## config.mk

```make
export PLATFORM = ihp-sg13g2
export DESIGN_NAME = spi_ram_master
export DESIGN_NICKNAME = d
export VERILOG_FILES = /design/src/rtl/spi_ram_pkg.sv /design/src/rtl/spi_sclk_gen.sv /design/src/rtl/spi_ram_master.sv
export SDC_FILE = /design/constraint.sdc
export NUM_CORES = 1
export LEC_CHECK = 0
export ABC_AREA = 1
export BUFFER_PORTS_ARGS = -buffer_cell sg13g2_buf_2
export CAP_MARGIN = 15
export CORE_ASPECT_RATIO = 0.7
export CORE_UTILIZATION = 57
export CTS_BUF_LIST = sg13g2_buf_4
export DETAILED_ROUTE_END_ITERATION = 8
export PLACE_DENSITY = 0.91
export SLEW_MARGIN = 20
export SYNTH_ARGS = -nofsm -noshare
export SYNTH_HDL_FRONTEND = slang
export SYNTH_HIERARCHICAL = 1
export SYNTH_SLANG_ARGS = --single-unit
```

## constraint.sdc

```tcl
create_clock -name clk -period 1.85 [get_ports clk]
set_input_delay 0.185 -clock clk [delete_from_list [all_inputs] [get_ports clk]]
set_output_delay 0.185 -clock clk [all_outputs]
set_load 0.01 [all_outputs]
```

## src/rtl/spi_ram_pkg.sv

```systemverilog
// Shared constants and FSM encoding for the host-side SPI RAM link.
package spi_ram_pkg;

   localparam logic [1:0] CMD_WR_ADDR = 2'b00;
   localparam logic [1:0] CMD_WR_DATA = 2'b01;
   localparam logic [1:0] CMD_RD_ADDR = 2'b10;
   localparam logic [1:0] CMD_RD_DATA = 2'b11;

   localparam int unsigned FRAME_BITS = 10;
   localparam int unsigned RX_BITS    = 8;

   typedef enum logic [2:0] {
      StIdle,
      StTx1,
      StGap,
      StTx2,
      StTurn,
      StRx,
      StDone
   } state_e;

endpackage

```

## src/rtl/spi_sclk_gen.sv

```systemverilog
// SCLK divider: toggles every CLK_DIV cycles while enabled, phase reset when disabled.
// rise/fall strobe in the cycle whose closing edge moves sclk.
module spi_sclk_gen #(
   parameter int unsigned CLK_DIV = 2
) (
   input  logic clk,
   input  logic rst,
   input  logic en,
   output logic sclk,
   output logic rise,
   output logic fall
);

   localparam int unsigned DivW = $clog2(CLK_DIV) + 1;
   localparam logic [DivW-1:0] DivLast = DivW'(CLK_DIV - 1);

   logic [DivW-1:0] cnt_q;
   logic            sclk_q;
   logic            tick;

   assign tick = en && (cnt_q == DivLast);
   assign rise = tick && !sclk_q;
   assign fall = tick && sclk_q;
   assign sclk = sclk_q;

   always_ff @(posedge clk or posedge rst) begin
      if (rst) begin
         cnt_q  <= '0;
         sclk_q <= 1'b0;
      end else if (!en) begin
         cnt_q  <= '0;
         sclk_q <= 1'b0;
      end else if (tick) begin
         cnt_q  <= '0;
         sclk_q <= ~sclk_q;
      end else begin
         cnt_q  <= cnt_q + 1'b1;
      end
   end

endmodule

```

## src/rtl/spi_ram_master.sv

```systemverilog
// Host-side SPI master: turns single read/write requests into two command frames
// on MOSI and, for reads, collects the RAM word from MISO.
module spi_ram_master
   import spi_ram_pkg::*;
#(
   parameter int unsigned CLK_DIV     = 2,
   parameter int unsigned ADDR_SIZE   = 8,
   parameter int unsigned TURN_CYCLES = 2
) (
   input  logic                 clk,
   input  logic                 rst,
   input  logic                 req_valid,
   output logic                 req_ready,
   input  logic                 req_write,
   input  logic [ADDR_SIZE-1:0] req_addr,
   input  logic [ADDR_SIZE-1:0] req_wdata,
   output logic                 rsp_valid,
   output logic [ADDR_SIZE-1:0] rsp_data,
   output logic                 sclk,
   output logic                 ss_n,
   output logic                 mosi,
   input  logic                 miso
);

   localparam int unsigned FrameW = ADDR_SIZE + (FRAME_BITS - RX_BITS);
   localparam logic [7:0]  TxLast   = 8'(FrameW - 1);
   localparam logic [7:0]  RxLast   = 8'(ADDR_SIZE - 1);
   localparam logic [7:0]  TurnLast = 8'(TURN_CYCLES - 1);
   // GAP holds 2N-1 cycles; the frame-start cycle in TX2 completes the 2N-cycle gap.
   localparam logic [15:0] GapLast  = 16'(2 * CLK_DIV - 2);

   state_e                 state_q;
   logic                   write_q;
   logic [ADDR_SIZE-1:0]   wdata_q;
   logic [FrameW-1:0]      tx_sr_q;
   logic [ADDR_SIZE-1:0]   rx_sr_q;
   logic [7:0]             bit_q;
   logic [15:0]            gap_q;
   logic                   ss_n_q;
   logic                   mosi_q;
   logic                   ready_q;
   logic                   rsp_valid_q;
   logic [ADDR_SIZE-1:0]   rsp_data_q;
   logic                   sclk_rise;
   logic                   sclk_fall;

   spi_sclk_gen #(
      .CLK_DIV (CLK_DIV)
   ) u_sclk_gen (
      .clk  (clk),
      .rst  (rst),
      .en   (!ss_n_q),
      .sclk (sclk),
      .rise (sclk_rise),
      .fall (sclk_fall)
   );

   assign req_ready = ready_q;
   assign rsp_valid = rsp_valid_q;
   assign rsp_data  = rsp_data_q;
   assign ss_n      = ss_n_q;
   assign mosi      = mosi_q;

   always_ff @(posedge clk or posedge rst) begin
      if (rst) begin
         state_q     <= StIdle;
         write_q     <= 1'b0;
         wdata_q     <= '0;
         tx_sr_q     <= '0;
         rx_sr_q     <= '0;
         bit_q       <= '0;
         gap_q       <= '0;
         ss_n_q      <= 1'b1;
         mosi_q      <= 1'b0;
         ready_q     <= 1'b0;
         rsp_valid_q <= 1'b0;
         rsp_data_q  <= '0;
      end else begin
         rsp_valid_q <= 1'b0;
         unique case (state_q)
            StIdle: begin
               ready_q <= 1'b1;
               if (req_valid && ready_q) begin
                  ready_q <= 1'b0;
                  write_q <= req_write;
                  wdata_q <= req_wdata;
                  tx_sr_q <= {(req_write ? CMD_WR_ADDR : CMD_RD_ADDR), req_addr};
                  state_q <= StTx1;
               end
            end
            StTx1, StTx2: begin
               if (ss_n_q) begin
                  // First cycle of a frame: drop select, present the MSB.
                  ss_n_q <= 1'b0;
                  mosi_q <= tx_sr_q[FrameW-1];
                  bit_q  <= '0;
               end else if (sclk_fall) begin
                  if (bit_q == TxLast) begin
                     bit_q  <= '0;
                     mosi_q <= 1'b0;
                     if (state_q == StTx1) begin
                        ss_n_q  <= 1'b1;
                        gap_q   <= '0;
                        tx_sr_q <= {(write_q ? CMD_WR_DATA : CMD_RD_DATA),
                                    (write_q ? wdata_q : {ADDR_SIZE{1'b0}})};
                        state_q <= StGap;
                     end else if (write_q) begin
                        ss_n_q      <= 1'b1;
                        rsp_valid_q <= 1'b1;
                        rsp_data_q  <= '0;
                        state_q     <= StDone;
                     end else begin
                        state_q <= (TURN_CYCLES == 0) ? StRx : StTurn;
                     end
                  end else begin
                     bit_q   <= bit_q + 8'd1;
                     tx_sr_q <= tx_sr_q << 1;
                     mosi_q  <= tx_sr_q[FrameW-2];
                  end
               end
            end
            StGap: begin
               if (gap_q == GapLast) begin
                  state_q <= StTx2;
               end else begin
                  gap_q <= gap_q + 16'd1;
               end
            end
            StTurn: begin
               if (sclk_fall) begin
                  if (bit_q == TurnLast) begin
                     bit_q   <= '0;
                     state_q <= StRx;
                  end else begin
                     bit_q <= bit_q + 8'd1;
                  end
               end
            end
            StRx: begin
               if (sclk_rise) begin
                  rx_sr_q <= {rx_sr_q[ADDR_SIZE-2:0], miso};
               end
               if (sclk_fall) begin
                  if (bit_q == RxLast) begin
                     ss_n_q      <= 1'b1;
                     rsp_valid_q <= 1'b1;
                     rsp_data_q  <= rx_sr_q;
                     state_q     <= StDone;
                  end else begin
                     bit_q <= bit_q + 8'd1;
                  end
               end
            end
            StDone: begin
               ready_q <= 1'b1;
               state_q <= StIdle;
            end
            default: state_q <= StIdle;
         endcase
      end
   end

endmodule

```

# ---- Yosys cells after proc, flatten, opt, wreduce, memory -nomap -nowiden
# Cells that the tools add are included.
dict set report totals {
  reg_bits 69
  input_bits 21
  output_inout_bits 13
  wordCells 136
}
dict set report op_classes {
  addsub 3
  n_eq_ne 27
  mux 67
  bitwise_logic 1
  reduce_logical 24
}
# cell count
set ops {}
lappend ops {{$mux W8} 15}
lappend ops {{$mux W16} 5}
lappend ops {{$mux W10} 5}
lappend ops {{$pmux W16 S2} 1}
lappend ops {{$mux W3} 10}
lappend ops {{$ne A2 B2 Y1 const B} 14}
lappend ops {{$pmux W8 S3} 1}
lappend ops {{$pmux W10 S2} 1}
lappend ops {{$mux W1} 19}
lappend ops {{$add A16 B1 Y16 const B} 1}
lappend ops {{$eq A16 B2 Y1 const B} 1}
lappend ops {{$pmux W8 S2} 1}
lappend ops {{$pmux W3 S5} 1}
lappend ops {{$reduce_bool A2 Y1} 6}
lappend ops {{$mux W2} 5}
lappend ops {{$reduce_and A5 Y1} 2}
lappend ops {{$eq A3 B3 Y1 const B} 3}
lappend ops {{$reduce_and A9 Y1} 1}
lappend ops {{$add A8 B1 Y8 const B} 1}
lappend ops {{$eq A8 B1 Y1 const B} 1}
lappend ops {{$eq A8 B3 Y1 const B} 1}
lappend ops {{$eq A8 B4 Y1 const B} 1}
lappend ops {{$reduce_and A8 Y1} 1}
lappend ops {{$eq A3 B2 Y1 const B} 2}
lappend ops {{other kinds (14)} 23}

# ---- Depth between registers and ports, before layout
# Gate-level depths: netlist (run 1).
dict set report logic_depth {
  depth_word 6
  depth_mapped 12
  ltp_nobuf 12
}

# ---- By module
# Netlist (run 1), hierarchy kept.
# module n_inst cells_per_inst area_each_um2 seq_area_each_um2
set by_module_without_submodules {}
lappend by_module_without_submodules {spi_ram_master 1 385 6028.8 3233.3}
lappend by_module_without_submodules {spi_sclk_gen 1 19 277.6 147.0}

# ---- Least setup slack after synthesis (run 1)
# No wires, ideal clock.
dict set report synth_path {
  path_type {register -> register}
  from {register u_sclk_gen.sclk_q, in the netlist u_sclk_gen/sclk}
  to {register gap_q[15]}
  setup_ns 0.120
  arrival_ns 1.106
  required_ns 1.730
  slack_ns 0.624
  stages_incl_launch_ff 12
  n_path_buf 0
  synth_period_minus_slack_ns 1.226
  path_cell_list {dfrbpq_1 nand2_2 nor2_1 nand2_1 nand2_1 nand2_1 a21oi_2 nand3_1 nor2b_2 nand2_1 nand2b_1 nor2b_1}
}
dict set report synth_via {
  elab_chain_len 3
}
# item line_no
set synth_lines {}
lappend synth_lines {{start: declaration} spi_sclk_gen.sv:18} ;# logic sclk_q;
lappend synth_lines {{start signal: assignment} spi_sclk_gen.sv:35} ;# sclk_q <= ~sclk_q;
lappend synth_lines {{$logic_and A1 B1 Y1} spi_sclk_gen.sv:23} ;# assign fall = tick && sclk_q;
lappend synth_lines {{named net sclk_fall} spi_ram_master.sv:45} ;# logic sclk_fall;
lappend synth_lines {{$ne A2 B2 Y1 (no source line)} -}
lappend synth_lines {{$reduce_and A6 Y1 (no source line)} -}
lappend synth_lines {{end signal: assignment} spi_ram_master.sv:126} ;# gap_q <= gap_q + 16'd1;
lappend synth_lines {{end: declaration} spi_ram_master.sv:38} ;# logic [15:0] gap_q;
# The timed path passes the listed nets, and every way through them passes these cells.
# A chain may end at the register's enable or synchronous reset.

# ---- Final worst setup path (run 1)
dict set report layout_path {
  from {register ss_n_q, in the netlist ss_n}
  to {register gap_q[1]}
}
dict set report layout_via {
  elab_chain_len 5
  elab_cells_between_ends 6
  classes_between {2 x eq/ne; 4 x reduce/logical}
}
# item line_no
set layout_lines {}
lappend layout_lines {{start: declaration} spi_ram_master.sv:39} ;# logic ss_n_q;
lappend layout_lines {{start signal: assignment} spi_ram_master.sv:73} ;# ss_n_q <= 1'b1;
lappend layout_lines {{start signal: assignment} spi_ram_master.sv:94} ;# ss_n_q <= 1'b0;
lappend layout_lines {{start signal: assignment} spi_ram_master.sv:102} ;# ss_n_q <= 1'b1;
lappend layout_lines {{$logic_not A1 Y1} spi_ram_master.sv:52} ;# .en (!ss_n_q),
lappend layout_lines {{$logic_and A1 B1 Y1} spi_sclk_gen.sv:21} ;# assign tick = en && (cnt_q == DivLast);
lappend layout_lines {{$logic_and A1 B1 Y1} spi_sclk_gen.sv:23}
lappend layout_lines {{named net sclk_fall} spi_ram_master.sv:45}
lappend layout_lines {{$ne A2 B2 Y1 (no source line)} -}
lappend layout_lines {{$reduce_and A6 Y1 (no source line)} -}
# The timed path passes the listed nets, and every way through them passes these cells.

==> results of run 1 <==
==> registers in the layout, indices dropped and copies added, names as in the netlist <==
name,count
rx_sr_q,8
write_q,1
bit_q,8
state_q,3
u_sclk_gen/cnt_q,2
ss_n,1
mosi,1
rsp_valid,1
rsp_data,8
wdata_q,8
tx_sr_q,10
gap_q,16
req_ready,1
u_sclk_gen/sclk,1
==> layout by cell type, fill, tap and decap left out, types with 4 or more instances in the layout <==
| master | n |
|---|---|
| a21oi_1 | 19 |
| a221oi_1 | 6 |
| a22oi_1 | 12 |
| and2_1 | 4 |
| buf_1 | 20 |
| buf_2 | 35 |
| buf_4 | 17 |
| dfrbpq_1 | 69 |
| inv_1 | 64 |
| inv_2 | 5 |
| mux2_1 | 14 |
| nand2_1 | 76 |
| nand2_2 | 7 |
| nand2b_1 | 5 |
| nand3_1 | 16 |
| nor2_1 | 37 |
| nor2_2 | 8 |
| nor3_1 | 12 |
| nor3_2 | 4 |
| o21ai_1 | 37 |
==> metrics by stage <==
| step | instance area, um^2 | util (%) |
|---|---|---|
| 2_1_floorplan | 6310 | - |
| 3_3_place_gp | 6680 | 64.1 |
| 3_5_place_dp | 6680 | 64.1 |
| 4_1_cts | 6990 | 67.0 |
| 5_1_grt | 6990 | 67.0 |
| 6_report | 6990 | 67.0 |
==> critical path, stage by stage, from the launching register on <==
cell,delay (ns)
dfrbpq_1,0.25
nand2_2,0.08
nor2_1,0.17
nand2_1,0.15
nand2_1,0.09
nand2_1,0.07
a21oi_2,0.09
and2_1,0.17
buf_1,0.20
a21oi_1,0.11
nor3_1,0.11
==> kinds of logic after synthesis <==
logic type,Yosys count,share of synthesized area (%)
flops,69,53.6
simple gates,177,23.5
compound gates,75,11.7
buf+inv,69,7.11
mux,14,4.03
==> final cells by class <==
class	count	area [um^2]	area share, %
sequential	69	3380	48.4
multi-input combinational	266	2480	35.5
timing repair buffer	55	463	6.62
inverter	61	357	5.12
clock buffer	17	247	3.53
clock inverter	11	59.9	0.857
==> power breakdown <==
group / switching (mW) / total, mW / internal, mW
combinational: 0.0250 / 0.0403 / 0.0153
clock: 0.362 / 0.714 / 0.352
sequential: 0.000307 / 1.98 / 1.98
total: 0.387 / 2.73 / 2.34
==> layer usage <==
metal	global-route usage, %	wire length (um)
Metal5	0	0
Metal4	0.0454	685
Metal3	12.2	4640
Metal2	19.6	5390
==> worst max-delay path by stage <==
stage	startpoint	end	cells past startpoint
after floorplan	rst	bit_q[0]	1
after global placement	ss_n	gap_q[1]	10
after detailed placement	ss_n	gap_q[1]	10
after CTS	ss_n	gap_q[1]	10
after global routing	ss_n	gap_q[1]	10
final	ss_n	gap_q[1]	10
==> impl_metrics.json, run 1 <==
{
  "grt_pass1_wl_um": 17700,
  "nFillCells": 502,
  "clk_path_buf_depth": 2,
  "stdcell_count": 479,
  "max-vdd-ir-drop_mv": 3.62,
  "io_buffers": 33,
  "rr_endpoint": "gap_q[1]",
  "antennaDiodeCount": 0,
  "area_delta_synth_final_pct": 10.8,
  "synth-warning-count": 4,
  "start_kind": "flop",
  "final.setup.tns_ns": 0,
  "synth_seq_area_share_pct": 53.6,
  "cp-end-kind": "flop",
  "dp_cells": 451,
  "tap_cells": 0,
  "outcome": "finished with violations",
  "holdCritStartpoint": "miso",
  "vias_per_cell": 6.18,
  "hold_slack_ns": 0.0837,
  "hold_class": "in2reg",
  "grt_max_degree": 17,
  "r2r_cells": 10,
  "worst-setup-path-type": "reg2reg",
  "htree_levels": 4,
  "slew_viol_final": 0,
  "gp_congestion": 0.473,
  "max-cap-violations": 0,
  "first_global_vias": 2919,
  "synthCells": 404,
  "die_y_um": 123,
  "num_vias": 2958,
  "post_cts_resized": 0,
  "start_util_pct": 60.5,
  "drt-total-wl_um": 10700,
  "r2r_start": "ss_n",
  "grt-ovfl-total": 0,
  "post_cts.repair.setup_buffers": 0,
  "ioPinCount": 34,
  "tritoncts": "built",
  "relSlewSlack_pct": 86.5,
  "rows": 22,
  "wl_per_cell_um": 22.4,
  "drt_pass1_iterations": 5,
  "ys_types": 28,
  "synth_common_cells": "76 x nand2_1, 69 x dfrbpq_1, 53 x inv_1, 37 x nor2_1, 37 x o21ai_1",
  "worstPathRequired_ns": 1.99,
  "die_x_um": 161,
  "root_buffer": "buf_4",
  "cts_made_buffers": 17,
  "max_freq_mhz": 618,
  "synth_area_um2": 6310,
  "drv_fanout": 1,
  "drive_gt1_share_pct": 17.1,
  "period_needed_ns": 1.62,
  "tightest_slew_ns": 0.339,
  "core_um2": 10400,
  "finClkSkew_ns": 0.00755,
  "cp.arrival_ns": 1.76,
  "holdBufCountCts": 0,
  "total_power_mw": 2.73,
  "cts_sinks": 69,
  "setup_viol_count_final": 0,
  "yosys_register_bits": 69,
  "post-route-period-util_pct": 87.5,
  "drt_iter0_markers": 227,
  "leakage_nw": 252,
  "ff2ff_setup_slack_ns": 0.23,
  "drtAntennaViolNets": 0,
  "final_hold_viol_count": 0,
  "synth_top_area_share_pct": 53.6,
  "antenna_found_initial": 0,
  "fin_nets": 491,
  "synth_fp_nets": 425,
  "post-place-ws_ns": 0.314,
  "synth.most_common_cell": "nand2_1",
  "power_density_nw_per_um2": 391,
  "violations": "max-fanout violations",
  "setup_ws_ns": 0.232,
  "hold_depth": 3,
  "die_area_um2": 19800,
  "clkTransAtPathRegs_ns": 0.04,
  "yosys.area.top_type": "dfrbpq_1",
  "synth.area.top_cells": "dfrbpq_1 54%, nand2_1 8.7%, o21ai_1 5.3%",
  "grt.total_usage_pct": 7.75,
  "syn-mean-instance-area_um2": 15.6,
  "synth_ff_type": "dfrbpq_1",
  "rsz0062_at_grt": "no",
  "whs_endpoint": "rx_sr_q[0]",
  "critPathMaxFanout": 8,
  "clk_latency_ns": 0.28,
  "drc_errors": 0,
  "dp_hpwl_um": 8210
}
Power figures use the tool's default switching activity.
==> inputs of run 2 (changes only) <==
CORE_MARGIN = 22   (was default)
CORE_UTILIZATION = 59   (was 57)
PLACE_DENSITY = 0.94   (was 0.91)
==> impl_metrics.json, run 2 (synthesis gave the netlist of run 1 again) <==
{
  "outcome": "finished with violations",
  "violations": "max-fanout violations",
  "tritoncts": "built",
  "clk_path_buf_depth": 2,
  "final_common_cell": "nand2_1",
  "post_cts_resized": 0,
  "grt.total_usage_pct": 7.43,
  "tightest_slew_ns": 0.330,
  "area_delta_synth_final_pct": 10.8,
  "drt-total-wl_um": 11600,
  "cts_sinks": 69,
  "antenna_found_initial": 0,
  "cp.arrival_ns": 1.76,
  "fin_area_um2": 6990,
  "htree_levels": 4,
  "r2r_cells": 10,
  "core_um2": 10300,
  "period_needed_ns": 1.61,
  "grt_pass1_wl_um": 18700,
  "die_y_um": 131,
  "finClkSkew_ns": 0.00963,
  "vias_per_cell": 6.25,
  "fin_nets": 492,
  "io_buffers": 33,
  "final.setup.tns_ns": 0,
  "grt_max_degree": 17,
  "cp-end-kind": "flop",
  "final_cell_mix": "76 x nand2_1, 69 x dfrbpq_1, 64 x inv_1",
  "total_power_mw": 2.73,
  "setup.worst_path.start": "ss_n",
  "post-route-period-util_pct": 86.8,
  "drive_gt1_share_pct": 16.9,
  "leakage_nw": 243,
  "max-cap-violations": 0,
  "drc_errors": 0,
  "r2r_start": "ss_n",
  "drtAntennaViolNets": 0,
  "post_cts.repair.setup_buffers": 0,
  "drt_iter0_markers": 200,
  "ff2ff_setup_slack_ns": 0.24,
  "first_global_vias": 2936,
  "clkTransAtPathRegs_ns": 0.04,
  "holdCritStartpoint": "miso",
  "rows": 22,
  "worst-setup-path-type": "reg2reg",
  "max_freq_mhz": 623,
  "worstPathRequired_ns": 2.00,
  "root_buffer": "buf_4",
  "cts_made_buffers": 17,
  "nFillCells": 478,
  "start_kind": "flop",
  "largest_reg_flops": 16,
  "drv_fanout": 1,
  "max-vdd-ir-drop_mv": 9.19,
  "rr_endpoint": "gap_q[1]",
  "setup_viol_count_final": 0,
  "holdBufCountCts": 0,
  "hold_depth": 3,
  "power_density_nw_per_um2": 391,
  "start_util_pct": 61.5,
  "whs_endpoint": "rx_sr_q[0]",
  "critPathMaxFanout": 8,
  "ioPinCount": 34,
  "drt_pass1_iterations": 4,
  "slew_viol_final": 0,
  "grt-ovfl-total": 0,
  "clk_latency_ns": 0.28,
  "dp_hpwl_um": 8390,
  "num_vias": 2998,
  "top_register": "gap_q",
  "gp_congestion": 0.489,
  "tap_cells": 0,
  "antennaDiodeCount": 0,
  "wl_per_cell_um": 24.2,
  "placedInstanceArea_um2": 6680,
  "die_x_um": 168,
  "final_hold_viol_count": 0,
  "hold_class": "in2reg",
  "rsz0062_at_grt": "no",
  "die_area_um2": 21900,
  "reg.largest.list": "gap_q x16, tx_sr_q x10",
  "relSlewSlack_pct": 86.8
}
-- run 2: cell count changes in the layout (fill, tap and decap cells not counted), sizes merged --
| cell | delta |
|---|---|
| buf | +1 |
-- run 2: worst max-delay path by stage --
stage	endpoint	cells past startpoint	slack, ns
after CTS	gap_q[1]	10	0.27
after global placement	gap_q[1]	10	0.43
final	gap_q[1]	10	0.24
after global routing	gap_q[1]	10	0.09
after floorplan	bit_q[0]	1	0.30
after detailed placement	gap_q[1]	10	0.28
-- run 2: report_power, final --
group	internal [mW]	switching [mW]	total (mW)
clock network	0.352	0.361	0.713
registers	1.98	0.000270	1.98
logic	0.0156	0.0259	0.0415
total	2.34	0.387	2.73
-- run 2: area by class of cell --
type | instances | area, um^2 | share of cell area, %
clock inverters | 11 | 59.9 | 0.856
multi-input cells | 266 | 2480 | 35.5
clock buffers | 17 | 247 | 3.53
repair buffers | 56 | 468 | 6.70
flip-flops and latches | 69 | 3380 | 48.4
inverters | 61 | 357 | 5.11
-- run 2: critical path: stages (launching register included) --
cell      delay (ns)
dfrbpq_1        0.26
nand2_2         0.08
nor2_1          0.16
nand2_1         0.14
nand2_1         0.09
nand2_1         0.08
a21oi_2         0.10
and2_1          0.17
buf_1           0.20
a21oi_1         0.11
nor3_1          0.10
-- run 2: metal layers --
| layer | routed length [um] | vias up | part of all wire (%) | GRT usage, % |
|---|---|---|---|---|
| Metal1 | - | 1519 | - | - |
| Metal2 | 6250 | 1352 | 54 | 19.3 |
| Metal3 | 4720 | 127 | 41 | 11.3 |
| Metal4 | 634 | 0 | 5.5 | 0.103 |
| Metal5 | 0 | - | 0 | 0 |
-- run 2: stage by stage --
stage                     utilization (%)  hold WS [ns]  std cells  worst slack [ns]
after floorplan                         -         0.268        404             0.303
after global placement               65.2         0.277        452             0.426
after detailed placement             65.2         0.282        452             0.278
after CTS                            68.1        0.0723        480             0.267
after global routing                 68.1        0.0613        480            0.0893
final                                68.1        0.0854        480             0.244
==> inputs of run 3 (changes only) <==
CTS_BUF_LIST = sg13g2_buf_8   (was sg13g2_buf_4)
==> impl_metrics.json, run 3 (synthesis gave the netlist of run 1 again) <==
{
  "post-route-period-util_pct": 90.5,
  "root_buffer": "buf_8",
  "cts_made_buffers": 17,
  "wl_metal4_um": 554,
  "antennaDiodeCount": 0,
  "wl_metal2_um": 6210,
  "final_cell_mix": "76 x nand2_1, 69 x dfrbpq_1, 64 x inv_1",
  "htree_levels": 4,
  "die_x_um": 168,
  "antenna_found_initial": 0,
  "tap_cells": 0,
  "relSlewSlack_pct": 84.9,
  "setup_ws_ns": 0.176,
  "leakage_nw": 241,
  "start_util_pct": 61.5,
  "tightest_slew_ns": 0.379,
  "drv_fanout": 1,
  "clkTransAtPathRegs_ns": 0.03,
  "max_freq_mhz": 597,
  "max-vdd-ir-drop_mv": 13.2,
  "die_y_um": 131,
  "nFillCells": 460,
  "drtAntennaViolNets": 0,
  "post_cts.repair.setup_buffers": 0,
  "grt.total_usage_pct": 7.37,
  "cts_sinks": 69,
  "rsz0062_at_grt": "no",
  "cp.arrival_ns": 1.77,
  "wl_per_cell_um": 23.8,
  "drt-total-wl_um": 11400,
  "post_cts_resized": 0,
  "core_um2": 10300,
  "die_area_um2": 21900,
  "hold_class": "in2reg",
  "largest_reg_flops": 16,
  "period_needed_ns": 1.67,
  "start_kind": "flop",
  "grt_pass1_wl_um": 18500,
  "tritoncts": "built",
  "ioPinCount": 34,
  "cp-end-kind": "flop",
  "final.setup.tns_ns": 0,
  "area_delta_synth_final_pct": 13.3,
  "power_density_nw_per_um2": 439,
  "critPathMaxFanout": 8,
  "gp_congestion": 0.489,
  "clk_path_buf_depth": 2,
  "io_buffers": 33,
  "top_register": "gap_q",
  "holdBufCountCts": 0,
  "clk_latency_ns": 0.23,
  "rows": 22,
  "vias_per_cell": 6.12,
  "first_global_vias": 2912,
  "drc_errors": 0,
  "slew_viol_final": 0,
  "final_hold_viol_count": 0,
  "post-place-ws_ns": 0.278,
  "reg.largest.list": "gap_q x16, tx_sr_q x10",
  "finClkSkew_ns": 0.00752,
  "worst-setup-path-type": "reg2reg",
  "outcome": "finished with violations",
  "drive_gt1_share_pct": 16.9,
  "setup_viol_count_final": 0,
  "drt_iter0_markers": 242,
  "grt_max_degree": 17,
  "max-cap-violations": 0,
  "dr_wl_metal3_um": 4650,
  "grt-ovfl-total": 0,
  "final_common_cell": "nand2_1",
  "fin_nets": 492,
  "drt_pass1_iterations": 5,
  "violations": "max-fanout violations",
  "num_vias": 2937,
  "worstPathRequired_ns": 1.94,
  "dp_hpwl_um": 8390
}
[run 3: critical path, stage by stage, from the launching register on]
cell and delay [ns]:
dfrbpq_1 0.25, nand2_2 0.09, nor2_1 0.16, nand2_1 0.16
nand2_1 0.11, nand2_1 0.09, a21oi_2 0.09, and2_1 0.17
buf_1 0.20, a21oi_1 0.11, nor3_1 0.10
[run 3: routing by layer]
metal   vias to the layer above  global-route usage [%]  share of wire (%)
Metal5                        -                       0               0.23
Metal4                        3                   0.205                4.8
Metal3                      108                    11.0                 41
Metal2                     1303                    19.3                 54
Metal1                     1523                       -                  -
[run 3: area by class of cell]
| class | count | area (um^2) | share of cell area [%] |
|---|---|---|---|
| repair buffers | 56 | 468 | 6.55 |
| clock buffers | 17 | 401 | 5.61 |
| multi-input cells | 266 | 2480 | 34.7 |
| clock inverters | 11 | 59.9 | 0.838 |
| inverters | 61 | 357 | 5.00 |
| flip-flops and latches | 69 | 3380 | 47.3 |
[run 3: final timing paths]
path | start | end | slack [ns] | cells past startpoint
hold reg to reg | rsp_data[1] | rsp_data[1] | 0.29 | 2
min in group asynchronous | rst | u_sclk_gen/cnt_q[1] | 0.21 | 2
max in group asynchronous | rst | gap_q[12] | 1.05 | 4
setup reg to reg | ss_n | gap_q[1] | 0.18 | 10
hold / removal | miso | rx_sr_q[0] | 0.15 | 3
setup / recovery | ss_n | gap_q[1] | 0.18 | 10
[run 3: power breakdown]
part,internal [mW],switching (mW),total (mW)
Clock,0.685,0.427,1.11
Sequential,1.98,0.000299,1.98
Combinational,0.0156,0.0255,0.0411
Total,2.68,0.453,3.14
[run 3: through the flow]
| step | power [mW] | util (%) | instances | cell area, um^2 | hold slack, ns |
|---|---|---|---|---|---|
| 6_report | 3.14 | 69.6 | 480 | 7150 | 0.146 |
| 5_1_grt | 3.21 | 69.6 | 480 | 7150 | 0.132 |
| 4_1_cts | 3.15 | 69.6 | 480 | 7150 | 0.137 |
| 3_5_place_dp | 2.04 | 65.2 | 452 | 6680 | 0.282 |
| 3_3_place_gp | 2.04 | 65.2 | 452 | 6680 | 0.277 |
| 2_1_floorplan | 2.02 | - | 404 | 6310 | 0.268 |
